This design was run with a modified .lib file in place of the original IHP SG13G2 PDK's. Gate delays, capacitances and power were changed (see the excerpt below), so these are not the results of the original IHP SG13G2. The PDK's .lef, .gds and wire RC files are unchanged.

===== config.mk =====
export PLATFORM = ihp-sg13g2
export DESIGN_NAME = pipelined_tree_multiplier_flat
export DESIGN_NICKNAME = d
export VERILOG_FILES = /design/src/rtl/pipelined_tree_multiplier_if.sv /design/src/rtl/pipelined_tree_multiplier.sv /design/src/flat_wrapper.sv
export SDC_FILE = /design/constraint.sdc
export NUM_CORES = 1
export LEC_CHECK = 0
export ABC_CLOCK_PERIOD_IN_PS = 3750
export BUFFER_PORTS_ARGS = -buffer_cell sg13g2_buf_2
export CAP_MARGIN = 5
export CORE_MARGIN = 22
export CORE_UTILIZATION = 41
export DETAILED_ROUTE_END_ITERATION = 10
export LIB_FILES = /design/modified/sg13g2_stdcell_typ_1p20V_25C.lib
export SYNTH_ARGS = -nofsm -noshare
export SYNTH_HDL_FRONTEND = slang
export SYNTH_SLANG_ARGS = --single-unit

===== constraint.sdc =====
create_clock -name clk -period 3.75 [get_ports clk]
set_clock_uncertainty 0.15 [all_clocks]
set_input_delay 0.375 -clock clk [delete_from_list [all_inputs] [get_ports clk]]
set_output_delay 0.375 -clock clk [all_outputs]
set_load 0.05 [all_outputs]

===== src/rtl/pipelined_tree_multiplier_if.sv =====
// Operand/product handshake bundle for pipelined_tree_multiplier.
// The master drives operands and accepts products; the slave is the multiplier.
interface pipelined_tree_multiplier_if #(
  parameter int WIDTH = 8
);
  localparam int OUT_W = 2 * WIDTH;

  logic             in_valid;
  logic             in_ready;
  logic [WIDTH-1:0] x;
  logic [WIDTH-1:0] y;
  logic             sgn;
  logic             o_valid;
  logic             o_ready;
  logic [OUT_W-1:0] o;

  modport master (
    output in_valid, x, y, sgn, o_ready,
    input  in_ready, o_valid, o
  );

  modport slave (
    input  in_valid, x, y, sgn, o_ready,
    output in_ready, o_valid, o
  );
endinterface


===== src/rtl/pipelined_tree_multiplier.sv =====
// Three-stage multiplier: Baugh-Wooley partial products, carry-save reduction
// to two rows, Kogge-Stone final add. One product per cycle, global stall.
module pipelined_tree_multiplier #(
  parameter int WIDTH = 8
) (
  input  logic                          clk,
  input  logic                          rst,
  pipelined_tree_multiplier_if.slave    bus,
  output logic                          busy
);
  localparam int OUT_W  = 2 * WIDTH;
  localparam int LEVELS = $clog2(OUT_W);

  typedef logic [OUT_W-1:0] row_t;

  logic adv;
  logic accept;

  logic s1_valid, s2_valid, s3_valid;
  logic s1_sgn, s2_sgn;
  row_t s1_pp [WIDTH];
  row_t s2_sum, s2_carry;
  row_t o_q;

  row_t pp_next [WIDTH];
  row_t red_sum, red_carry;
  row_t ks_sum;

  assign adv          = !s3_valid || bus.o_ready;
  assign accept       = bus.in_valid && adv;
  assign bus.in_ready = adv;
  assign bus.o_valid  = s3_valid;
  assign bus.o        = o_q;
  assign busy         = s1_valid || s2_valid || s3_valid;

  // S1: AND array; in signed mode the bits pairing exactly one operand MSB are
  // inverted. The matching constants (2^WIDTH, 2^(OUT_W-1)) are added later.
  always_comb begin
    for (int i = 0; i < WIDTH; i++) begin
      pp_next[i] = '0;
      for (int j = 0; j < WIDTH; j++) begin
        pp_next[i][i+j] = (bus.x[j] & bus.y[i]) ^
                          (bus.sgn && ((i == WIDTH-1) != (j == WIDTH-1)));
      end
    end
  end

  // S2: full-adder rows fold every partial product, plus the 2^WIDTH
  // correction, into one sum row and one carry row.
  always_comb begin
    row_t acc_s, acc_c, t, corr;
    // NOTE: blocking assignments here model a chain of combinational
    // temporaries inside one cycle; every variable is written before use, so
    // no latch is inferred.
    acc_s = s1_pp[0];
    acc_c = s1_pp[1];
    for (int k = 2; k < WIDTH; k++) begin
      t     = acc_s ^ acc_c ^ s1_pp[k];
      acc_c = ((acc_s & acc_c) | (acc_s & s1_pp[k]) | (acc_c & s1_pp[k])) << 1;
      acc_s = t;
    end
    corr        = '0;
    corr[WIDTH] = s1_sgn;
    red_sum     = acc_s ^ acc_c ^ corr;
    red_carry   = ((acc_s & acc_c) | (acc_s & corr) | (acc_c & corr)) << 1;
  end

  // S3: Kogge-Stone prefix over generate/propagate.
  always_comb begin
    row_t g, p, gn, pn;
    g = s2_sum & s2_carry;
    p = s2_sum ^ s2_carry;
    for (int l = 0; l < LEVELS; l++) begin
      gn = g;
      pn = p;
      for (int i = (1 << l); i < OUT_W; i++) begin
        gn[i] = g[i] | (p[i] & g[i - (1 << l)]);
        pn[i] = p[i] & p[i - (1 << l)];
      end
      g = gn;
      p = pn;
    end
    ks_sum = (s2_sum ^ s2_carry) ^ {g[OUT_W-2:0], 1'b0};
  end

  // Control state and the visible product register.
  always_ff @(posedge clk) begin
    if (rst) begin
      s1_valid <= 1'b0;
      s2_valid <= 1'b0;
      s3_valid <= 1'b0;
      o_q      <= '0;
    end else if (adv) begin
      s1_valid <= accept;
      s2_valid <= s1_valid;
      s3_valid <= s2_valid;
      // Adding 2^(OUT_W-1) modulo 2^OUT_W is a flip of the top bit.
      if (s2_valid) o_q <= ks_sum ^ {s2_sgn, {(OUT_W-1){1'b0}}};
    end
  end

  // NOTE: intermediate data registers are deliberately not reset; they are
  // only ever consumed when the matching valid bit is set, and that is reset.
  always_ff @(posedge clk) begin
    if (adv) begin
      if (accept) begin
        s1_pp  <= pp_next;
        s1_sgn <= bus.sgn;
      end
      if (s1_valid) begin
        s2_sum   <= red_sum;
        s2_carry <= red_carry;
        s2_sgn   <= s1_sgn;
      end
    end
  end
endmodule


===== src/flat_wrapper.sv =====
// flat-port wrapper written by rule: the top's interface ports become plain ports
module pipelined_tree_multiplier_flat 
#(
  parameter int WIDTH = 8
)
  (clk, rst, busy, bus_in_valid, bus_x, bus_y, bus_sgn, bus_o_ready, bus_in_ready, bus_o_valid, bus_o);
  pipelined_tree_multiplier_if #(.WIDTH(WIDTH)) bus_i ();
  input  logic clk;
  input  logic rst;
  output logic busy;
  input wire logic [$bits(bus_i.in_valid)-1:0] bus_in_valid;
  input wire logic [$bits(bus_i.x)-1:0] bus_x;
  input wire logic [$bits(bus_i.y)-1:0] bus_y;
  input wire logic [$bits(bus_i.sgn)-1:0] bus_sgn;
  input wire logic [$bits(bus_i.o_ready)-1:0] bus_o_ready;
  output wire logic [$bits(bus_i.in_ready)-1:0] bus_in_ready;
  output wire logic [$bits(bus_i.o_valid)-1:0] bus_o_valid;
  output wire logic [$bits(bus_i.o)-1:0] bus_o;
  assign bus_i.in_valid = bus_in_valid;
  assign bus_i.x = bus_x;
  assign bus_i.y = bus_y;
  assign bus_i.sgn = bus_sgn;
  assign bus_i.o_ready = bus_o_ready;
  assign bus_in_ready = bus_i.in_ready;
  assign bus_o_valid = bus_i.o_valid;
  assign bus_o = bus_i.o;
  pipelined_tree_multiplier #(.WIDTH(WIDTH)) u_core (.clk(clk), .rst(rst), .bus(bus_i), .busy(busy));
endmodule

===== ihp-sg13g2_excerpts/config.mk =====
# From ihp-sg13g2/config.mk (excerpt)
# The design's config.mk overrides what is set with ?=.
export DONT_USE_CELLS += \
sg13g2_lgcp_1 \
sg13g2_sighold \
sg13g2_slgcp_1 \
sg13g2_dfrbp_2
export IO_PLACER_V ?= Metal2
export IO_PLACER_H ?= Metal3
export MIN_ROUTING_LAYER    ?= Metal2
export MAX_ROUTING_LAYER    ?= Metal5

===== ihp-sg13g2_excerpts/tech.lef =====
# From ihp-sg13g2/lef/sg13g2_tech.lef (excerpt)
LAYER Metal2
  TYPE ROUTING ;
  DIRECTION VERTICAL ;
  PITCH 0.48 ;
  WIDTH 0.20 ;
END Metal2
LAYER Metal3
  TYPE ROUTING ;
  DIRECTION HORIZONTAL ;
  PITCH 0.42 ;
  WIDTH 0.20 ;
END Metal3
LAYER Metal4
  TYPE ROUTING ;
  DIRECTION VERTICAL ;
  PITCH 0.48 ;
  WIDTH 0.20 ;
END Metal4
LAYER Metal5
  TYPE ROUTING ;
  DIRECTION HORIZONTAL ;
  PITCH 0.42 ;
  WIDTH 0.20 ;
END Metal5
# From ihp-sg13g2/lef/sg13g2_stdcell.lef (excerpt)
SITE CoreSite
  CLASS CORE ;
  SIZE 0.48 BY 3.78 ;
END CoreSite

===== ihp-sg13g2_excerpts/setRC.tcl =====
# From ihp-sg13g2/setRC.tcl (excerpt)
# Resistance in kohm and capacitance in pF, per um of wire. Final timing uses extracted values instead.
set_layer_rc -layer Metal2 -resistance 2.53519E-03 -capacitance 1.69121E-04
set_layer_rc -layer Metal3 -resistance 1.54329E-03 -capacitance 1.82832E-04
set_layer_rc -layer Metal4 -resistance 6.31424E-04 -capacitance 1.66454E-04
set_layer_rc -layer Metal5 -resistance 6.84051E-04 -capacitance 8.57431E-05
set_wire_rc -signal -resistance 2.07259E-03 -capacitance 1.73072E-04
set_wire_rc -clock -resistance 2.48603E-03 -capacitance 1.44812E-04

===== ihp-sg13g2_excerpts/modified/cells.lib =====
/* modified .lib (not the original values) */
/* Excerpt of the modified library that the flow read. Cells: for some kinds of gate, the type with
   the most total area after synthesis (run 1). Some cells of the worst setup path after synthesis
   (run 1) are included. Some of that path's arcs have their delay table, with only the index points
   near the path's slews and loads. Of an arc's conditions, only those that set its delay on the
   path are kept. Further tables are examples, with their first few index points only. Other cells,
   attributes and tables are omitted. */
/* /design/modified/sg13g2_stdcell_typ_1p20V_25C.lib (modified) */
library (sg13g2_stdcell_typ_1p20V_25C) {
  delay_model : table_lookup;
  capacitive_load_unit (1,pf);
  leakage_power_unit : "1pW";
  time_unit : "1ns";
  voltage_unit : "1V";
  input_threshold_pct_fall : 50;
  input_threshold_pct_rise : 50;
  nom_voltage : 1.2;
  output_threshold_pct_fall : 50;
  output_threshold_pct_rise : 50;
  slew_lower_threshold_pct_fall : 20;
  slew_lower_threshold_pct_rise : 20;
  slew_upper_threshold_pct_fall : 80;
  slew_upper_threshold_pct_rise : 80;
  power_lut_template (POWER_7x7ds1) {
    variable_1 : input_transition_time;
    variable_2 : total_output_net_capacitance;
  }
  lu_table_template (TIMING_DELAY_7x7ds1) {
    variable_1 : input_net_transition;
    variable_2 : total_output_net_capacitance;
  }
  power_lut_template (passive_POWER_7x1ds1) {
    variable_1 : input_transition_time;
  }
  cell (sg13g2_a21o_1) {
    area : 12.7008;
    pin (X) {
      direction : "output";
      function : "((A1*A2)+B1)";
      timing () {
        related_pin : "A2";
        timing_sense : positive_unate;
        timing_type : combinational;
        when : "!B1";
        cell_rise (TIMING_DELAY_7x7ds1) {
          index_1 ("0.0966, 0.174");
          index_2 ("0.001, 0.0234");
          values ( \
            "0.0896124, 0.143581", \
            "0.10805, 0.162851" \
          );
        }
      }
    }
    pin (A1) {
      direction : "input";
      capacitance : 0.00282628;
      rise_capacitance : 0.00281838;
      fall_capacitance : 0.0028342;
    }
    pin (A2) {
      direction : "input";
      capacitance : 0.00291963;
      rise_capacitance : 0.00296545;
      fall_capacitance : 0.00287381;
    }
    pin (B1) {
      direction : "input";
      capacitance : 0.0027369;
      rise_capacitance : 0.0028038;
      fall_capacitance : 0.00267;
    }
  }
  cell (sg13g2_a21oi_1) {
    area : 9.072;
    cell_leakage_power : 61.8176;
    pin (Y) {
      direction : "output";
      function : "!((A1*A2)+B1)";
    }
    pin (A1) {
      direction : "input";
      capacitance : 0.00313448;
      rise_capacitance : 0.00310536;
      fall_capacitance : 0.0031636;
    }
    pin (A2) {
      direction : "input";
      capacitance : 0.00317147;
      rise_capacitance : 0.00321965;
      fall_capacitance : 0.00312329;
    }
    pin (B1) {
      direction : "input";
      capacitance : 0.00299342;
      rise_capacitance : 0.00306675;
      fall_capacitance : 0.0029201;
    }
  }
  cell (sg13g2_and2_1) {
    area : 9.072;
    cell_leakage_power : 82.566;
    pin (X) {
      direction : "output";
      function : "(A*B)";
    }
    pin (A) {
      direction : "input";
      capacitance : 0.00205947;
      rise_capacitance : 0.00206094;
      fall_capacitance : 0.002058;
    }
    pin (B) {
      direction : "input";
      capacitance : 0.00205426;
      rise_capacitance : 0.0020975;
      fall_capacitance : 0.00201102;
    }
  }
  cell (sg13g2_and3_1) {
    area : 12.7008;
    pin (X) {
      direction : "output";
      function : "(A*B*C)";
      timing () {
        related_pin : "A";
        timing_sense : positive_unate;
        timing_type : combinational;
        cell_fall (TIMING_DELAY_7x7ds1) {
          index_1 ("0.0186, 0.0966, 0.174, 0.3294");
          index_2 ("0.001, 0.0234");
          values ( \
            "0.0337854, 0.0657216", \
            "0.0532259, 0.0859863", \
            "0.0656891, 0.0993815", \
            "0.0829265, 0.119097" \
          );
        }
      }
    }
    pin (A) {
      direction : "input";
      capacitance : 0.00205393;
      rise_capacitance : 0.00204817;
      fall_capacitance : 0.00205969;
    }
    pin (B) {
      direction : "input";
      capacitance : 0.00203667;
      rise_capacitance : 0.00207079;
      fall_capacitance : 0.00200255;
    }
    pin (C) {
      direction : "input";
      capacitance : 0.00204321;
      rise_capacitance : 0.00208705;
      fall_capacitance : 0.00199936;
    }
  }
  cell (sg13g2_buf_1) {
    area : 7.2576;
    cell_leakage_power : 55.1585;
    pin (X) {
      direction : "output";
      function : "A";
    }
    pin (A) {
      direction : "input";
      capacitance : 0.00194652;
      rise_capacitance : 0.00197175;
      fall_capacitance : 0.00192128;
    }
  }
  cell (sg13g2_buf_8) {
    area : 23.5872;
    pin (X) {
      direction : "output";
      function : "A";
      timing () {
        related_pin : "A";
        timing_sense : positive_unate;
        timing_type : combinational;
        cell_fall (TIMING_DELAY_7x7ds1) {
          index_1 ("0.0186, 0.0966, 0.174");
          index_2 ("0.001, 0.1872, 0.312");
          values ( \
            "0.0624104, 0.127298, 0.162659", \
            "0.099196, 0.165281, 0.200702", \
            "0.123688, 0.191915, 0.227351" \
          );
        }
      }
    }
    pin (A) {
      direction : "input";
      capacitance : 0.00736657;
      rise_capacitance : 0.00748961;
      fall_capacitance : 0.00724354;
    }
  }
  cell (sg13g2_dfrbpq_1) {
    area : 48.9888;
    cell_leakage_power : 357.361;
    pin (Q) {
      direction : "output";
      function : "IQ";
      timing () {
        related_pin : "CLK";
        timing_sense : non_unate;
        timing_type : rising_edge;
        cell_fall (TIMING_DELAY_7x7ds1) {
          index_1 ("0.0186, 0.0966");
          index_2 ("0.001, 0.0234, 0.039");
          values ( \
            "0.0971996, 0.131744, 0.153551", \
            "0.120893, 0.155517, 0.17741" \
          );
        }
      }
    }
    pin (CLK) {
      direction : "input";
      capacitance : 0.00232653;
      rise_capacitance : 0.00249425;
      fall_capacitance : 0.00213085;
      internal_power () {
        rise_power (passive_POWER_7x1ds1) {
          index_1 ("0.0186, 0.0966");
          values ( \
            "0.0107154, 0.0103407" \
          );
        }
      }
    }
    pin (D) {
      direction : "input";
      capacitance : 0.00119248;
      rise_capacitance : 0.00118401;
      fall_capacitance : 0.00120096;
    }
    pin (RESET_B) {
      direction : "input";
      capacitance : 0.00427279;
      rise_capacitance : 0.00428114;
      fall_capacitance : 0.00426584;
    }
    ff (IQ,IQN) {
      clear : "RESET_B'";
      clocked_on : "CLK";
      next_state : "D";
    }
  }
  cell (sg13g2_inv_1) {
    area : 5.4432;
    cell_leakage_power : 38.432;
    pin (Y) {
      direction : "output";
      function : "!(A)";
      timing () {
        related_pin : "A";
        timing_sense : negative_unate;
        timing_type : combinational;
        cell_rise (TIMING_DELAY_7x7ds1) {
          index_1 ("0.0186, 0.0966");
          index_2 ("0.001, 0.0234, 0.039");
          values ( \
            "0.0115162, 0.0475423, 0.0717567", \
            "0.0223067, 0.0713322, 0.0965115" \
          );
        }
      }
    }
    pin (A) {
      direction : "input";
      capacitance : 0.00321154;
      rise_capacitance : 0.0032695;
      fall_capacitance : 0.0031536;
    }
  }
  cell (sg13g2_mux2_1) {
    area : 18.144;
    cell_leakage_power : 123.169;
    pin (X) {
      direction : "output";
      function : "(!S*A0)+(S*A1)";
      timing () {
        related_pin : "S";
        timing_sense : negative_unate;
        timing_type : combinational;
        when : "(A0 * !A1)";
        cell_fall (TIMING_DELAY_7x7ds1) {
          index_1 ("0.0186, 0.0966");
          index_2 ("0.001, 0.0234, 0.039");
          values ( \
            "0.0776199, 0.114623, 0.134854", \
            "0.0963155, 0.133278, 0.153578" \
          );
        }
      }
    }
    pin (A0) {
      direction : "input";
      capacitance : 0.00308641;
      rise_capacitance : 0.00313354;
      fall_capacitance : 0.00303927;
    }
    pin (A1) {
      direction : "input";
      capacitance : 0.00320192;
      rise_capacitance : 0.00324886;
      fall_capacitance : 0.00315498;
    }
    pin (S) {
      direction : "input";
      capacitance : 0.00560584;
      rise_capacitance : 0.00565721;
      fall_capacitance : 0.00555447;
    }
  }
  cell (sg13g2_nand2_1) {
    area : 7.2576;
    cell_leakage_power : 38.1854;
    pin (Y) {
      direction : "output";
      function : "!(A*B)";
      internal_power () {
        related_pin : "B";
        rise_power (POWER_7x7ds1) {
          index_1 ("0.0186, 0.0966, 0.174");
          index_2 ("0.001, 0.0234, 0.039");
          values ( \
            "0.00184142, 0.0019807, 0.0019574", \
            "0.00169741, 0.0018522, 0.0018571", \
            "0.00180724, 0.00179398, 0.00182901" \
          );
        }
      }
    }
    pin (A) {
      direction : "input";
      capacitance : 0.00303023;
      rise_capacitance : 0.00307402;
      fall_capacitance : 0.00298643;
    }
    pin (B) {
      direction : "input";
      capacitance : 0.00312703;
      rise_capacitance : 0.00325083;
      fall_capacitance : 0.00300321;
    }
  }
  cell (sg13g2_nand3_1) {
    area : 9.072;
    pin (Y) {
      direction : "output";
      function : "!(A*B*C)";
      timing () {
        related_pin : "C";
        timing_sense : negative_unate;
        timing_type : combinational;
        cell_rise (TIMING_DELAY_7x7ds1) {
          index_1 ("0.0186, 0.0966");
          index_2 ("0.001, 0.0234");
          values ( \
            "0.0288757, 0.0882226", \
            "0.0568133, 0.128425" \
          );
        }
      }
    }
    pin (A) {
      direction : "input";
      capacitance : 0.00302376;
      rise_capacitance : 0.00306153;
      fall_capacitance : 0.00298599;
    }
    pin (B) {
      direction : "input";
      capacitance : 0.00315996;
      rise_capacitance : 0.00327066;
      fall_capacitance : 0.00304927;
    }
    pin (C) {
      direction : "input";
      capacitance : 0.00312813;
      rise_capacitance : 0.00325526;
      fall_capacitance : 0.00300099;
    }
  }
  cell (sg13g2_nor2_1) {
    area : 7.2576;
    cell_leakage_power : 43.1202;
    pin (Y) {
      direction : "output";
      function : "!(A+B)";
    }
    pin (A) {
      direction : "input";
      capacitance : 0.00364882;
      rise_capacitance : 0.00361462;
      fall_capacitance : 0.00368302;
    }
    pin (B) {
      direction : "input";
      capacitance : 0.00350287;
      rise_capacitance : 0.00359132;
      fall_capacitance : 0.00341441;
    }
  }
  cell (sg13g2_nor4_2) {
    area : 21.7728;
    pin (Y) {
      direction : "output";
      function : "!(A+B+C+D)";
      timing () {
        related_pin : "C";
        timing_sense : negative_unate;
        timing_type : combinational;
        cell_rise (TIMING_DELAY_7x7ds1) {
          index_1 ("0.0186, 0.0966");
          index_2 ("0.001, 0.0468");
          values ( \
            "0.0777662, 0.31153", \
            "0.0978902, 0.333735" \
          );
        }
      }
    }
    pin (A) {
      direction : "input";
      capacitance : 0.00691066;
      rise_capacitance : 0.00683082;
      fall_capacitance : 0.00699048;
    }
    pin (B) {
      direction : "input";
      capacitance : 0.00686059;
      rise_capacitance : 0.00683977;
      fall_capacitance : 0.0068814;
    }
    pin (C) {
      direction : "input";
      capacitance : 0.00680647;
      rise_capacitance : 0.00684018;
      fall_capacitance : 0.00677276;
    }
    pin (D) {
      direction : "input";
      capacitance : 0.00664076;
      rise_capacitance : 0.00686242;
      fall_capacitance : 0.00641911;
    }
  }
  cell (sg13g2_o21ai_1) {
    area : 9.072;
    cell_leakage_power : 100.046;
    pin (Y) {
      direction : "output";
      function : "!((A1+A2)*B1)";
      timing () {
        related_pin : "B1";
        timing_sense : negative_unate;
        timing_type : combinational;
        when : "(!A1 * A2)";
        cell_rise (TIMING_DELAY_7x7ds1) {
          index_1 ("0.0186, 0.0966, 0.174");
          index_2 ("0.001, 0.0234");
          values ( \
            "0.0149404, 0.0592019", \
            "0.0284954, 0.0839359", \
            "0.035632, 0.104566" \
          );
        }
      }
      internal_power () {
        related_pin : "B1";
        rise_power (POWER_7x7ds1) {
          index_1 ("0.0186, 0.0966");
          index_2 ("0.001, 0.0234");
          values ( \
            "0.00150174, 0.00195714", \
            "0.00136574, 0.00174785" \
          );
        }
      }
    }
    pin (A1) {
      direction : "input";
      capacitance : 0.00269724;
      rise_capacitance : 0.00277134;
      fall_capacitance : 0.00262314;
    }
    pin (A2) {
      direction : "input";
      capacitance : 0.00267248;
      rise_capacitance : 0.00282203;
      fall_capacitance : 0.00252293;
    }
    pin (B1) {
      direction : "input";
      capacitance : 0.0025677;
      rise_capacitance : 0.0026397;
      fall_capacitance : 0.00249571;
    }
  }
  cell (sg13g2_or2_1) {
    area : 9.072;
    cell_leakage_power : 71.2349;
    pin (X) {
      direction : "output";
      function : "(A+B)";
      timing () {
        related_pin : "A";
        timing_sense : positive_unate;
        timing_type : combinational;
        cell_rise (TIMING_DELAY_7x7ds1) {
          index_1 ("0.0186, 0.0966, 0.174");
          index_2 ("0.001, 0.0234");
          values ( \
            "0.03382, 0.0734046", \
            "0.0561182, 0.0960168", \
            "0.0704982, 0.110918" \
          );
        }
      }
    }
    pin (A) {
      direction : "input";
      capacitance : 0.0021725;
      rise_capacitance : 0.00216418;
      fall_capacitance : 0.00218081;
    }
    pin (B) {
      direction : "input";
      capacitance : 0.00202147;
      rise_capacitance : 0.00206708;
      fall_capacitance : 0.00197584;
    }
  }
  cell (sg13g2_tiehi) {
    area : 7.2576;
    cell_leakage_power : 30.775;
    pin (L_HI) {
      direction : "output";
      function : "1";
    }
  }
  cell (sg13g2_xnor2_1) {
    area : 14.5152;
    cell_leakage_power : 112.965;
    pin (Y) {
      direction : "output";
      function : "!(A^B)";
    }
    pin (A) {
      direction : "input";
      capacitance : 0.00489096;
      rise_capacitance : 0.00491983;
      fall_capacitance : 0.00486208;
    }
    pin (B) {
      direction : "input";
      capacitance : 0.00442683;
      rise_capacitance : 0.00444536;
      fall_capacitance : 0.0044083;
    }
  }
  cell (sg13g2_xor2_1) {
    area : 14.5152;
    pin (X) {
      direction : "output";
      function : "(A^B)";
      timing () {
        related_pin : "B";
        timing_sense : positive_unate;
        timing_type : combinational;
        when : "!A";
        cell_rise (TIMING_DELAY_7x7ds1) {
          index_1 ("0.0186, 0.0966");
          index_2 ("0.001, 0.0234");
          values ( \
            "0.0456639, 0.124042", \
            "0.0647674, 0.14447" \
          );
        }
      }
    }
    pin (A) {
      direction : "input";
      capacitance : 0.00499838;
      rise_capacitance : 0.00505788;
      fall_capacitance : 0.00493889;
    }
    pin (B) {
      direction : "input";
      capacitance : 0.00446798;
      rise_capacitance : 0.00453859;
      fall_capacitance : 0.00439737;
    }
  }
}

# results with the modified .lib
The excerpt's cells in the synthesized netlist (run 1)
instances and area
  library cell                   number  area (sq um)
  dfrbpq_1                       108     5290.8
  nand2_1                        212     1538.6
  o21ai_1                        127     1152.1
  xnor2_1                        75      1088.6
  a21oi_1                        56      508.0
  xor2_1                         34      493.5
  buf_1                          59      428.2
  nor2_1                         38      275.8
  a21o_1                         19      241.3
  nand3_1                        24      217.7
  mux2_1                         9       163.3
  inv_1                          27      147.0
  buf_8                          4       94.3
  and2_1                         10      90.7
  and3_1                         6       76.2
  or2_1                          7       63.5
  nor4_2                         2       43.5
  tiehi                          1       7.3
  types not in the excerpt (20)  73      907.1
  total                          891     12827.7

Slew, load and delay along the worst setup path after synthesis (run 1)
Ideal clock, no wire load.

start of the path
  path type = flip-flop to flip-flop
  launch clock arrival = 0.0000 ns

arc by arc
  library cell  timing arc  transitions   slew at the input (ns)  fanout  output load (pF)  arc delay (ns)  output arrival (ns)
  dfrbpq_1      CLK to Q    rise to fall  0.0000                  1       0.0072            0.1012          0.1012
  buf_8         A to X      fall to fall  0.0204                  6       0.0251            0.0717          0.1728
  a21o_2        A2 to X     fall to fall  0.0248                  2       0.0061            0.1040          0.2769
  nand3_1       C to Y      fall to rise  0.0270                  2       0.0064            0.0464          0.3233
  nand3_1       B to Y      rise to fall  0.0432                  5       0.0134            0.1268          0.4501
  and3_1        A to X      fall to fall  0.1240                  1       0.0036            0.0615          0.5116
  nor4_1        A to Y      fall to rise  0.0148                  2       0.0062            0.1503          0.6619
  a21o_1        A2 to X     rise to rise  0.1410                  3       0.0098            0.1215          0.7834
  nand4_1       B to Y      rise to fall  0.0424                  1       0.0025            0.0839          0.8673
  o21ai_1       B1 to Y     fall to rise  0.0659                  1       0.0023            0.0261          0.8934
  buf_2         A to X      rise to rise  0.0356                  6       0.0218            0.0953          0.9886
  mux2_1        S to X      rise to fall  0.0554                  1       0.0068            0.0960          1.0846
  nor4_2        C to Y      fall to rise  0.0258                  1       0.0045            0.0977          1.1823
  xor2_1        B to X      rise to rise  0.0862                  1       0.0028            0.0687          1.2510
  o21ai_1       A2 to Y     rise to fall  0.0334                  1       0.0012            0.0254          1.2764

at the end point
  arrival = 1.2764 ns
  data required time = 3.5253 ns
  path slack = 2.2489 ns

# results with the modified .lib
==> results of run 1 <==
==> state kept, by name, summed over array words and instances, names as in the netlist <==
| register | flops |
|---|---|
| u_core.bus.o | 16 |
| u_core.bus.o_valid | 1 |
| u_core.s1_pp | 64 |
| u_core.s1_sgn | 1 |
| u_core.s1_valid | 1 |
| u_core.s2_carry | 8 |
| u_core.s2_sgn | 1 |
| u_core.s2_sum | 15 |
| u_core.s2_valid | 1 |
==> worst max-delay path: cells and delay by family, from the launching register on <==
kind | cells | cell delay (ns)
and+or+nand+nor | 8 | 0.95
AOI/OAI and AO/OA | 4 | 0.36
DFF | 1 | 0.16
==> cell type report <==
type	count	area share
Multi-Input combinational cell	678	0.464
Sequential cell	108	0.372
Clock buffer	21	0.0552
Tie cell	108	0.0551
Timing Repair Buffer	76	0.0437
Inverter	27	0.0103
==> cells in the final DEF (no fill, tap or decap), types with 2 or more instances in the layout <==
cell type	synthesis	routed
nor2b_1	5	5
o21ai_1	127	127
buf_16	3	16
a21o_1	19	19
nand2b_1	5	5
nand3b_1	2	2
nor4_2	2	2
or2_1	7	7
nand4_1	5	5
and2_1	10	10
mux2_1	9	9
dfrbpq_1	108	108
xnor2_1	75	75
inv_1	27	27
xor2_1	34	34
nor2_1	38	38
or3_1	5	5
a21o_2	2	2
a22oi_1	3	3
nand2_1	212	212
nand3_1	24	24
a21oi_1	56	56
a221oi_1	5	5
and4_1	2	2
buf_1	59	37
nor2_2	2	2
buf_2	8	43
tiehi	1	108
and3_1	6	6
nor3_1	17	17
==> kinds of logic after synthesis <==
kind of cell	synth area share
compound gates	0.160
mux	0.0127
xor+xnor	0.123
buf+inv	0.0719
flops	0.412
simple gates	0.219
other cells	0.000566
==> final timing paths <==
check        slack (ns)            endpoint
max                2.08  u_core.s2_carry[8]
min                0.03    u_core.s2_sum[3]
max reg2reg        2.08  u_core.s2_carry[8]
min reg2reg        0.03    u_core.s2_sum[3]
==> metal layers <==
metal | vias up | routed length [µm]
Metal5 | - | 0
Metal4 | 0 | 197
Metal3 | 45 | 9500
Metal2 | 2389 | 10100
Metal1 | 3157 | -
==> per-stage QoR <==
stage / cell area, µm² / instances / setup WS [ns]
global route: 14200 / 1018 / 1.90
detailed placement: 13500 / 997 / 1.83
global placement: 13500 / 997 / 1.88
CTS: 14200 / 1018 / 2.09
finish: 14200 / 1018 / 2.08
floorplan: 13600 / 998 / 2.25
==> power by group through the flow <==
stage | clock network [mW] | logic [mW] | registers (mW)
final | 0.994 | 0.993 | 1.82
after floorplan | 0 | 0.863 | 1.82
after global routing | 1.06 | 1.12 | 1.84
after global placement | 0 | 0.974 | 1.83
after CTS | 1.02 | 1.00 | 1.82
after detailed placement | 0 | 0.998 | 1.83
==> synthesized netlist by cell type (all sizes together) <==
| cell type | instances | share of area |
|---|---|---|
| a21o | 21 | 0.021 |
| a21oi | 57 | 0.041 |
| a221oi | 5 | 0.0057 |
| a22oi | 3 | 0.0025 |
| and2 | 10 | 0.0071 |
| and3 | 7 | 0.0069 |
| and4 | 3 | 0.0035 |
| buf | 77 | 0.060 |
| dfrbpq | 108 | 0.41 |
| inv | 27 | 0.011 |
| mux2 | 9 | 0.013 |
| nand2 | 213 | 0.12 |
| nand2b | 5 | 0.0035 |
| nand3 | 24 | 0.017 |
| nand3b | 2 | 0.0020 |
| nand4 | 5 | 0.0042 |
| nor2 | 40 | 0.023 |
| nor2b | 5 | 0.0035 |
| nor3 | 18 | 0.013 |
| nor4 | 3 | 0.0042 |
| o21ai | 127 | 0.090 |
| or2 | 7 | 0.0050 |
| or3 | 5 | 0.0050 |
| tiehi | 1 | 0.00057 |
| xnor2 | 75 | 0.085 |
| xor2 | 34 | 0.038 |
==> run_results.csv, run 1 <==
group,metric,value,unit
setup_path,crit_type,"register to register",
setup_path,crit_path_start_kind,"register",
route,antenna_left,0,
power_and_ir_drop,finalPower,3.81,mW
clock_tree,cts_made_buffers,17,
power_and_ir_drop,combPwrFrac,0.261,
synthesis,avgSynthCellArea,14.4,µm²
die,die_x,221,µm
sta,rsz0062_at_grt,"false",
sta,maxSlewViolCount,0,
global_route,use_metal3,0.101,
worst_hold_path,hp-start,"u_core.s2_sum[3]",
route,wl_per_cell,19.5,µm
route,vias,5591,
sta,setup_viol,0,
clock_tree,cts_tree,"done",
cells_and_area,post-route-util,0.464,
die,rows,46,
sta,hold_viol,0,
power_and_ir_drop,seqPwrFrac,0.478,
cells_and_area,nFillCells,1853,
setup_path,worstSetupStartpoint,"u_core.s1_pp[84]",
placement,port_buffers,39,
cells_and_area,layout.nets,1037,
synthesis,yosys_warnings,1,
global_route,grt-busiest-layer,"Metal2",
power_and_ir_drop,power_leakage,594,nW
cells_and_area,drive_above_1_share,0.0697,
global_route,overflow,0,
die,pin_count,40,
setup_path,cpMaxStageDelayCell,"nand3_1",
global_route,grt_pass1_vias,5763,
placement,dp_hpwl,15.7,mm
sta,whs,0.0251,ns
clock_tree,cts_hold_buffers,0,
global_route,grt_max_degree,17,
synthesis,synth_cell_types,38,
route,drc,0,
sta,fmax,597,MHz
sta,period_needed,1.67,ns
flow_run,drv_cap,0,
setup_path,crit_top_cell,"nand3_1",
clock_tree,ctsResizeCount,0,
power_and_ir_drop,pwr-share-clk,0.261,
clock_tree,clk_latency,0.29,ns
worst_hold_path,hold_depth,2,
sta,fin_tns_setup,0,ns
clock_tree,clk_transition_reported_paths,0.03,ns
clock_tree,root_buffer,"buf_8",
global_route,antenna_found_initial,0,
cells_and_area,synthToLayoutAreaGrowth,11.0,%
setup_path,r2r_cells,12,
clock_tree,cts_sinks,108,
global_route,grt_use_total,0.0566,
power_and_ir_drop,power.density,267,nW/µm²
setup_path,r2r_start,"u_core.s1_pp[84]",
route,routed_via_density,5.49,
global_route,grt_use_metal4,0.000366,
synthesis,mappedNetlistArea,12800,µm²
die,die_area,48800,µm²
route,drtPass1Iterations,4,
worst_hold_path,hp-class,"register to register",
setup_path,critPathMaxFanout,6,
cells_and_area,seqCellArea,5290,µm²
clock_tree,post-cts-setup-buffers,0,
setup_path,end_kind,"register",
status,status,"finished, violations left",
route,first_iter_violations,186,
clock_tree,h-tree-depth,4,
clock_tree,cts.path.max_buffers,2,
die,initial_core_util,0.418,
die,die_h,221,µm
route,wl,19.8,mm
placement,gp_congestion,0.498,
global_route,grt_pass1_wl,32.6,mm
power_and_ir_drop,p_int,2.85,mW
status,violations,"max-fanout violations",
sta,max_slew_margin,0.908,
global_route,metal2_usage,0.127,
cells_and_area,diodes,0,
die,num_tap_cells,0,
sta,drv_fanout,1,
power_and_ir_drop,peakVddDrop,0.00754,V
setup_path,crit_arrival,1.74,ns
cells_and_area,multi_input_area,6610,µm²
sta,tightest_slew,0.230,ns
setup_path,cp_data_required_time,3.81,ns
synthesis,ys_ff_latch,108,
die,core_area,30700,µm²
setup_path,max_stage_delay,0.18,ns
synthesis,yosysSeqAreaShare,0.412,
synthesis,synthCells,891,
power_and_ir_drop,switching_share,0.252,
setup_path,crit_chain,"a21o_2, nand3_1, nand3_1, nand3b_1, a21o_1, nand3_1, nand3_1, nor3_1, a21o_2, nand3_1, nor3_2, a21o_1",
sta,finalCritPeriodShare,0.446,
power_and_ir_drop,power.net_switching,0.958,mW
No activity file was read; power rests on OpenSTA's default activity.
==> run 2, diff against run 1 <==
ABC_CLOCK_PERIOD_IN_PS = 1400   (was 3750)
clock period = 1.4 ns   (was 3.75 ns; I/O delays follow)
# results with the modified .lib
==> run_results.csv, run 2 (same netlist as run 1, synthesis figures left out) <==
group,metric,value,unit
die,core_area,30700,µm²
sta,tightest_slew,0.298,ns
power_and_ir_drop,seqPwrFrac,0.459,
route,wl_per_cell,18.6,µm
cells_and_area,layout.nets,1161,
die,initial_core_util,0.418,
setup_path,critPathMaxFanout,7,
global_route,grt_max_degree,17,
cells_and_area,regMostFlops,"u_core.s1_pp",
clock_tree,clk_transition_reported_paths,0.03,ns
cells_and_area,drive_above_1_share,0.0972,
worst_hold_path,hp-start,"u_core.s2_sum[1]",
sta,setup_viol,8,
route,drtPass1Iterations,4,
cells_and_area,seqCellArea,5310,µm²
setup_path,timing.critical_path.buf_inv,2,
sta,period_needed,1.58,ns
power_and_ir_drop,power.net_switching,2.72,mW
route,drc,0,
cells_and_area,multi_input_area,6720,µm²
sta,setup_slack,-0.176,ns
placement,port_buffers,39,
cells_and_area,mostFrequentLayoutCell,"nand2_1",
setup_path,crit_path_start_kind,"register",
cells_and_area,nFillCells,1839,
sta,maxSlewViolCount,0,
route,first_iter_violations,168,
setup_path,crit_arrival,1.64,ns
clock_tree,clk_latency,0.28,ns
setup_path,crit_chain,"xnor2_1, xor2_1, nand3_1, buf_1, and3_1, nor4_2, nand3_1, buf_2, nand2_2, xnor2_1, xnor2_1, nand3_1, nor3_2, a21o_1",
clock_tree,cts.path.max_buffers,2,
die,rows,46,
die,die_x,221,µm
worst_hold_path,whs_endpoint,"u_core.s2_sum[1]",
setup_path,regToRegSetupSlack,-0.18,ns
sta,finalCritPeriodShare,1.13,
power_and_ir_drop,power_leakage,554,nW
sta,fmax,635,MHz
sta,whs,0.0267,ns
setup_path,max_stage_delay,0.15,ns
sta,drv_fanout,1,
global_route,grt_pass1_vias,5975,
cells_and_area,largest_register_ff_count,64,
cells_and_area,diodes,0,
die,pin_count,40,
route,vias,5992,
power_and_ir_drop,p_int,7.89,mW
worst_hold_path,hp-class,"register to register",
setup_path,worstSetupStartpoint,"u_core.s1_pp[85]",
route,wl,21.2,mm
placement,gp_congestion,0.501,
flow_run,drv_cap,0,
clock_tree,cts_tree,"done",
setup_path,r2r_start,"u_core.s1_pp[85]",
clock_tree,cts_made_buffers,17,
power_and_ir_drop,switching_share,0.256,
sta,hold_viol,0,
die,die_h,221,µm
clock_tree,cts_sinks,108,
route,antenna_left,0,
placement,dp_hpwl,16.0,mm
setup_path,crit_type,"register to register",
global_route,grt_pass1_wl,34.2,mm
sta,max_slew_margin,0.881,
setup_path,cp_data_required_time,1.46,ns
power_and_ir_drop,combPwrFrac,0.291,
power_and_ir_drop,pwr-share-clk,0.250,
setup_path,r2r_cells,14,
global_route,overflow,0,
cells_and_area,synthToLayoutAreaGrowth,20.7,%
setup_path,end_kind,"register",
setup_path,cpMaxStageDelayCell,"nand3_1",
status,violations,"max-fanout violations, negative setup slack",
status,status,"finished, violations left",
power_and_ir_drop,peakVddDrop,0.0162,V
clock_tree,h-tree-depth,4,
setup_path,crit-reg2reg-capture,"u_core.s2_carry[8]",
global_route,grt_use_total,0.0591,
placement,pre_cts_ws,-0.195,ns
sta,rsz0062_at_grt,"true",
clock_tree,root_buffer,"buf_8",
power_and_ir_drop,power.density,686,nW/µm²
setup_path,crit_family,"simple AND/OR/NAND/NOR gates",
cells_and_area,mostFrequentLayoutCells,"nand2_1 (204), buf_1 (132), o21ai_1 (127)",
global_route,antenna_found_initial,0,
die,die_area,48800,µm²
worst_hold_path,hold_depth,2,
route,routed_via_density,5.25,
die,num_tap_cells,0,
[run 2: cell count changes in the layout (fill, tap and decap cells not counted), moves of 5 or more]
| cell | before | now |
|---|---|---|
| nor2_2 | 2 | 7 |
| nand2_2 | 1 | 9 |
| nor2_1 | 38 | 33 |
| dlygate4sd3_1 | 0 | 23 |
| dfrbpq_1 | 108 | 99 |
| dfrbpq_2 | 0 | 9 |
| a21oi_1 | 56 | 49 |
| a21oi_2 | 1 | 8 |
| buf_2 | 43 | 49 |
| nand2_1 | 212 | 204 |
| buf_1 | 37 | 132 |
[run 2: repair_timing]
action,4_1_cts,5_1_grt
gates cloned,0,0
pin swaps,36,50
hold endpoints to repair,77,0
hold buffers,23,0
gates resized for setup,17,18
setup endpoints to repair,9,16
setup buffers,10,12
[run 2: area by class of cell]
class	count	share of cell area
tie cells	108	0.0506
clock buffers	21	0.0507
repair buffers	200	0.112
inverters	27	0.00961
multi-input cells	678	0.434
flip-flops and latches	108	0.343
[run 2: stage by stage]
stage / cell area (µm²) / total power, mW / util / std cells / TNS (ns)
6_report: 15500 / 10.6 / 0.504 / 1142 / -0.867
5_1_grt: 15500 / 11.2 / 0.504 / 1142 / -2.33
3_5_place_dp: 14100 / 7.76 / 0.458 / 1078 / -1.11
2_1_floorplan: 13700 / 7.20 / - / 998 / -0.368
4_1_cts: 15400 / 10.6 / 0.500 / 1132 / -0.533
3_3_place_gp: 14100 / 7.68 / 0.458 / 1078 / -0.547
[run 2: power groups by stage]
stage               Sequential (mW)  Clock [mW]  Combinational [mW]
global placement               4.89           0                2.79
detailed placement             4.90           0                2.86
finish                         4.88        2.66                3.09
floorplan                      4.87           0                2.32
CTS                            4.88        2.73                3.01
global route                   4.92        2.84                3.47
[run 2: per-layer routing]
layer,routed length [µm],track usage,vias up
Metal4,205,0,2
Metal1,-,-,3402
Metal3,9530,0.0998,61
Metal5,14,0,-
Metal2,11500,0.141,2527
[run 2: worst min-delay path, stage by stage, from the launching register on]
cell	delay, ns
dfrbpq_1	0.11
nand2_1	0.03
o21ai_1	0.02
[run 2: how the worst max path moves through the flow]
stage | slack (ns) | endpoint | cells after the start
after global routing | -0.32 | u_core.s2_sum[7] | 14
after detailed placement | -0.19 | u_core.s2_sum[8] | 13
after CTS | -0.13 | u_core.s2_carry[8] | 13
after floorplan | -0.08 | u_core.s2_carry[8] | 14
after global placement | -0.12 | u_core.s2_sum[8] | 13
final | -0.18 | u_core.s2_carry[8] | 14
==> run 3, diff against run 2 <==
PLACE_DENSITY = 0.62   (was not set)
# results with the modified .lib
==> run_results.csv, run 3 (same netlist as run 1, synthesis figures left out) <==
group,metric,value,unit
clock_tree,root_buffer,"buf_8",
route,vias,6002,
setup_path,timing.critical_path.buf_inv,1,
status,status,"finished, violations left",
die,core_area,30700,µm²
cells_and_area,final_area,15400,µm²
die,die_x,221,µm
cells_and_area,synthToLayoutAreaGrowth,20.2,%
status,violations,"max-fanout violations, negative setup slack",
die,rows,46,
setup_path,crit-reg2reg-capture,"u_core.s2_sum[8]",
die,die_area,48800,µm²
route,drtPass1Iterations,4,
die,die_h,221,µm
setup_path,critPathMaxFanout,6,
die,initial_core_util,0.418,
route,routed_via_density,5.29,
route,first_iter_violations,170,
clock_tree,clk_transition_reported_paths,0.03,ns
cells_and_area,regMostFlops,"u_core.s1_pp",
sta,hold_viol,0,
setup_path,end_kind,"register",
worst_hold_path,hold_depth,2,
worst_hold_path,hp-start,"u_core.s1_pp[112]",
global_route,grt_pass1_wl,34.3,mm
power_and_ir_drop,switching_share,0.257,
setup_path,crit_path_start_kind,"register",
global_route,grt_max_degree,17,
setup_path,r2r_cells,13,
cells_and_area,drive_above_1_share,0.0934,
power_and_ir_drop,combPwrFrac,0.289,
setup_path,regToRegSetupSlack,-0.16,ns
route,wl_per_cell,18.8,µm
sta,setup_slack,-0.155,ns
clock_tree,cts_sinks,108,
route,wl,21.3,mm
flow_run,drv_cap,0,
power_and_ir_drop,power.density,687,nW/µm²
cells_and_area,diodes,0,
clock_tree,cts_tree,"done",
sta,drv_fanout,1,
setup_path,crit_top_cell,"o21ai_1",
cells_and_area,mostFrequentLayoutCell,"nand2_1",
clock_tree,cts.path.max_buffers,2,
global_route,grt_pass1_vias,5923,
cells_and_area,layout.nets,1154,
die,num_tap_cells,0,
clock_tree,clk_latency,0.29,ns
worst_hold_path,whs_endpoint,"u_core.s1_pp[112]",
sta,rsz0062_at_grt,"true",
placement,port_buffers,39,
sta,period_needed,1.56,ns
setup_path,crit_arrival,1.61,ns
clock_tree,cts_made_buffers,17,
setup_path,cp_data_required_time,1.45,ns
setup_path,crit_type,"register to register",
setup_path,path_depth,13,
setup_path,crit_chain,"a21o_2, a21oi_1, o21ai_1, buf_1, a21oi_1, nor4_2, a21o_1, a22oi_1, o21ai_1, mux2_1, nor4_2, xor2_1, o21ai_1",
clock_tree,h-tree-depth,4,
power_and_ir_drop,peakVddDrop,0.0150,V
placement,dp_hpwl,16.5,mm
placement,dpl-instance-area,14000,µm²
sta,max_slew_margin,0.926,
cells_and_area,largest_register_ff_count,64,
cells_and_area,mostFrequentLayoutCells,"nand2_1 (207), o21ai_1 (127), buf_1 (127)",
sta,setup_viol,11,
route,drc,0,
sta,maxSlewViolCount,0,
power_and_ir_drop,power.net_switching,2.72,mW
global_route,overflow,0,
power_and_ir_drop,power_leakage,559,nW
power_and_ir_drop,p_int,7.88,mW
global_route,grt_use_total,0.0596,
setup_path,cpMaxStageDelayCell,"o21ai_1",
power_and_ir_drop,pwr-share-clk,0.252,
die,pin_count,40,
global_route,antenna_found_initial,0,
sta,tightest_slew,0.185,ns
setup_path,max_stage_delay,0.16,ns
setup_path,crit_family,"compound AO/OA/AOI/OAI gates",
placement,gp_congestion,0.495,
route,antenna_left,0,
power_and_ir_drop,seqPwrFrac,0.459,
sta,finalCritPeriodShare,1.11,
sta,fmax,643,MHz
cells_and_area,post-route-util,0.502,
setup_path,r2r_start,"u_core.s1_pp[84]",
worst_hold_path,hp-class,"register to register",
## run 3: cell count changes in the layout (fill, tap and decap cells not counted), moves of 3 or more
cell / change
nand2_1: +3
dfrbpq_2: -3
buf_1: -5
dfrbpq_1: +3
nand2_2: -3
## run 3: worst max path at each step
| stage | from | endpoint |
|---|---|---|
| final | u_core.s1_pp[84] | u_core.s2_sum[8] |
| after CTS | u_core.s1_pp[85] | u_core.s2_sum[8] |
| after global routing | u_core.s1_pp[84] | u_core.s2_carry[8] |
| after floorplan | u_core.s1_pp[117] | u_core.s2_carry[8] |
| after global placement | u_core.s1_pp[85] | u_core.s2_sum[8] |
| after detailed placement | u_core.s1_pp[84] | u_core.s2_carry[8] |
## run 3: repair_timing
| item | CTS | global route |
|---|---|---|
| hold buffers | 21 | 1 |
| gates cloned | 0 | 0 |
| resized for setup | 16 | 12 |
| setup endpoints to repair | 11 | 38 |
| setup buffers | 8 | 10 |
| pin swaps | 24 | 36 |
| endpoints found under the hold margin | 76 | 1 |
## run 3: layout make-up
class	count	area [µm²]
Fill cell	1826	15300
Multi-Input combinational cell	678	6730
Sequential cell	108	5300
Timing Repair Buffer	193	1680
Clock buffer	21	786
Tie cell	108	784
Inverter	27	147
## run 3: power by group through the flow
stage,clock network (mW),registers (mW),logic (mW)
floorplan,0,4.87,2.32
global placement,0,4.89,2.80
detailed placement,0,4.90,2.86
CTS,2.74,4.87,2.99
global route,2.86,4.91,3.44
finish,2.67,4.87,3.06
## run 3: worst register-to-register path, stage delays in order, from the launching register on
cell and delay [ns]:
dfrbpq_2 0.13, a21o_2 0.09, a21oi_1 0.06, o21ai_1 0.09, buf_1 0.10, a21oi_1 0.07, nor4_2 0.14, a21o_1 0.12
a22oi_1 0.06, o21ai_1 0.16, mux2_1 0.12, nor4_2 0.08, xor2_1 0.07, o21ai_1 0.03
## run 3: stage by stage
stage / setup slack (ns) / hold WS [ns] / TNS (ns) / std cells / power [mW]
CTS: -0.132 / 0.0288 / -0.702 / 1124 / 10.6
floorplan: -0.0801 / 0.0148 / -0.368 / 998 / 7.20
global placement: -0.112 / 0.0217 / -0.583 / 1074 / 7.70
global route: -0.263 / 0.0201 / -2.35 / 1135 / 11.2
detailed placement: -0.169 / 0.0239 / -0.989 / 1074 / 7.77
finish: -0.155 / 0.0266 / -0.921 / 1135 / 10.6
## run 3: routing by layer
layer,wire [µm],part of all wire,GRT usage,up-vias
Metal3,9850,0.46,0.104,18
Metal1,-,-,-,3393
Metal5,0,0,0,-
Metal4,69,0.0032,0,0
Metal2,11400,0.53,0.138,2591
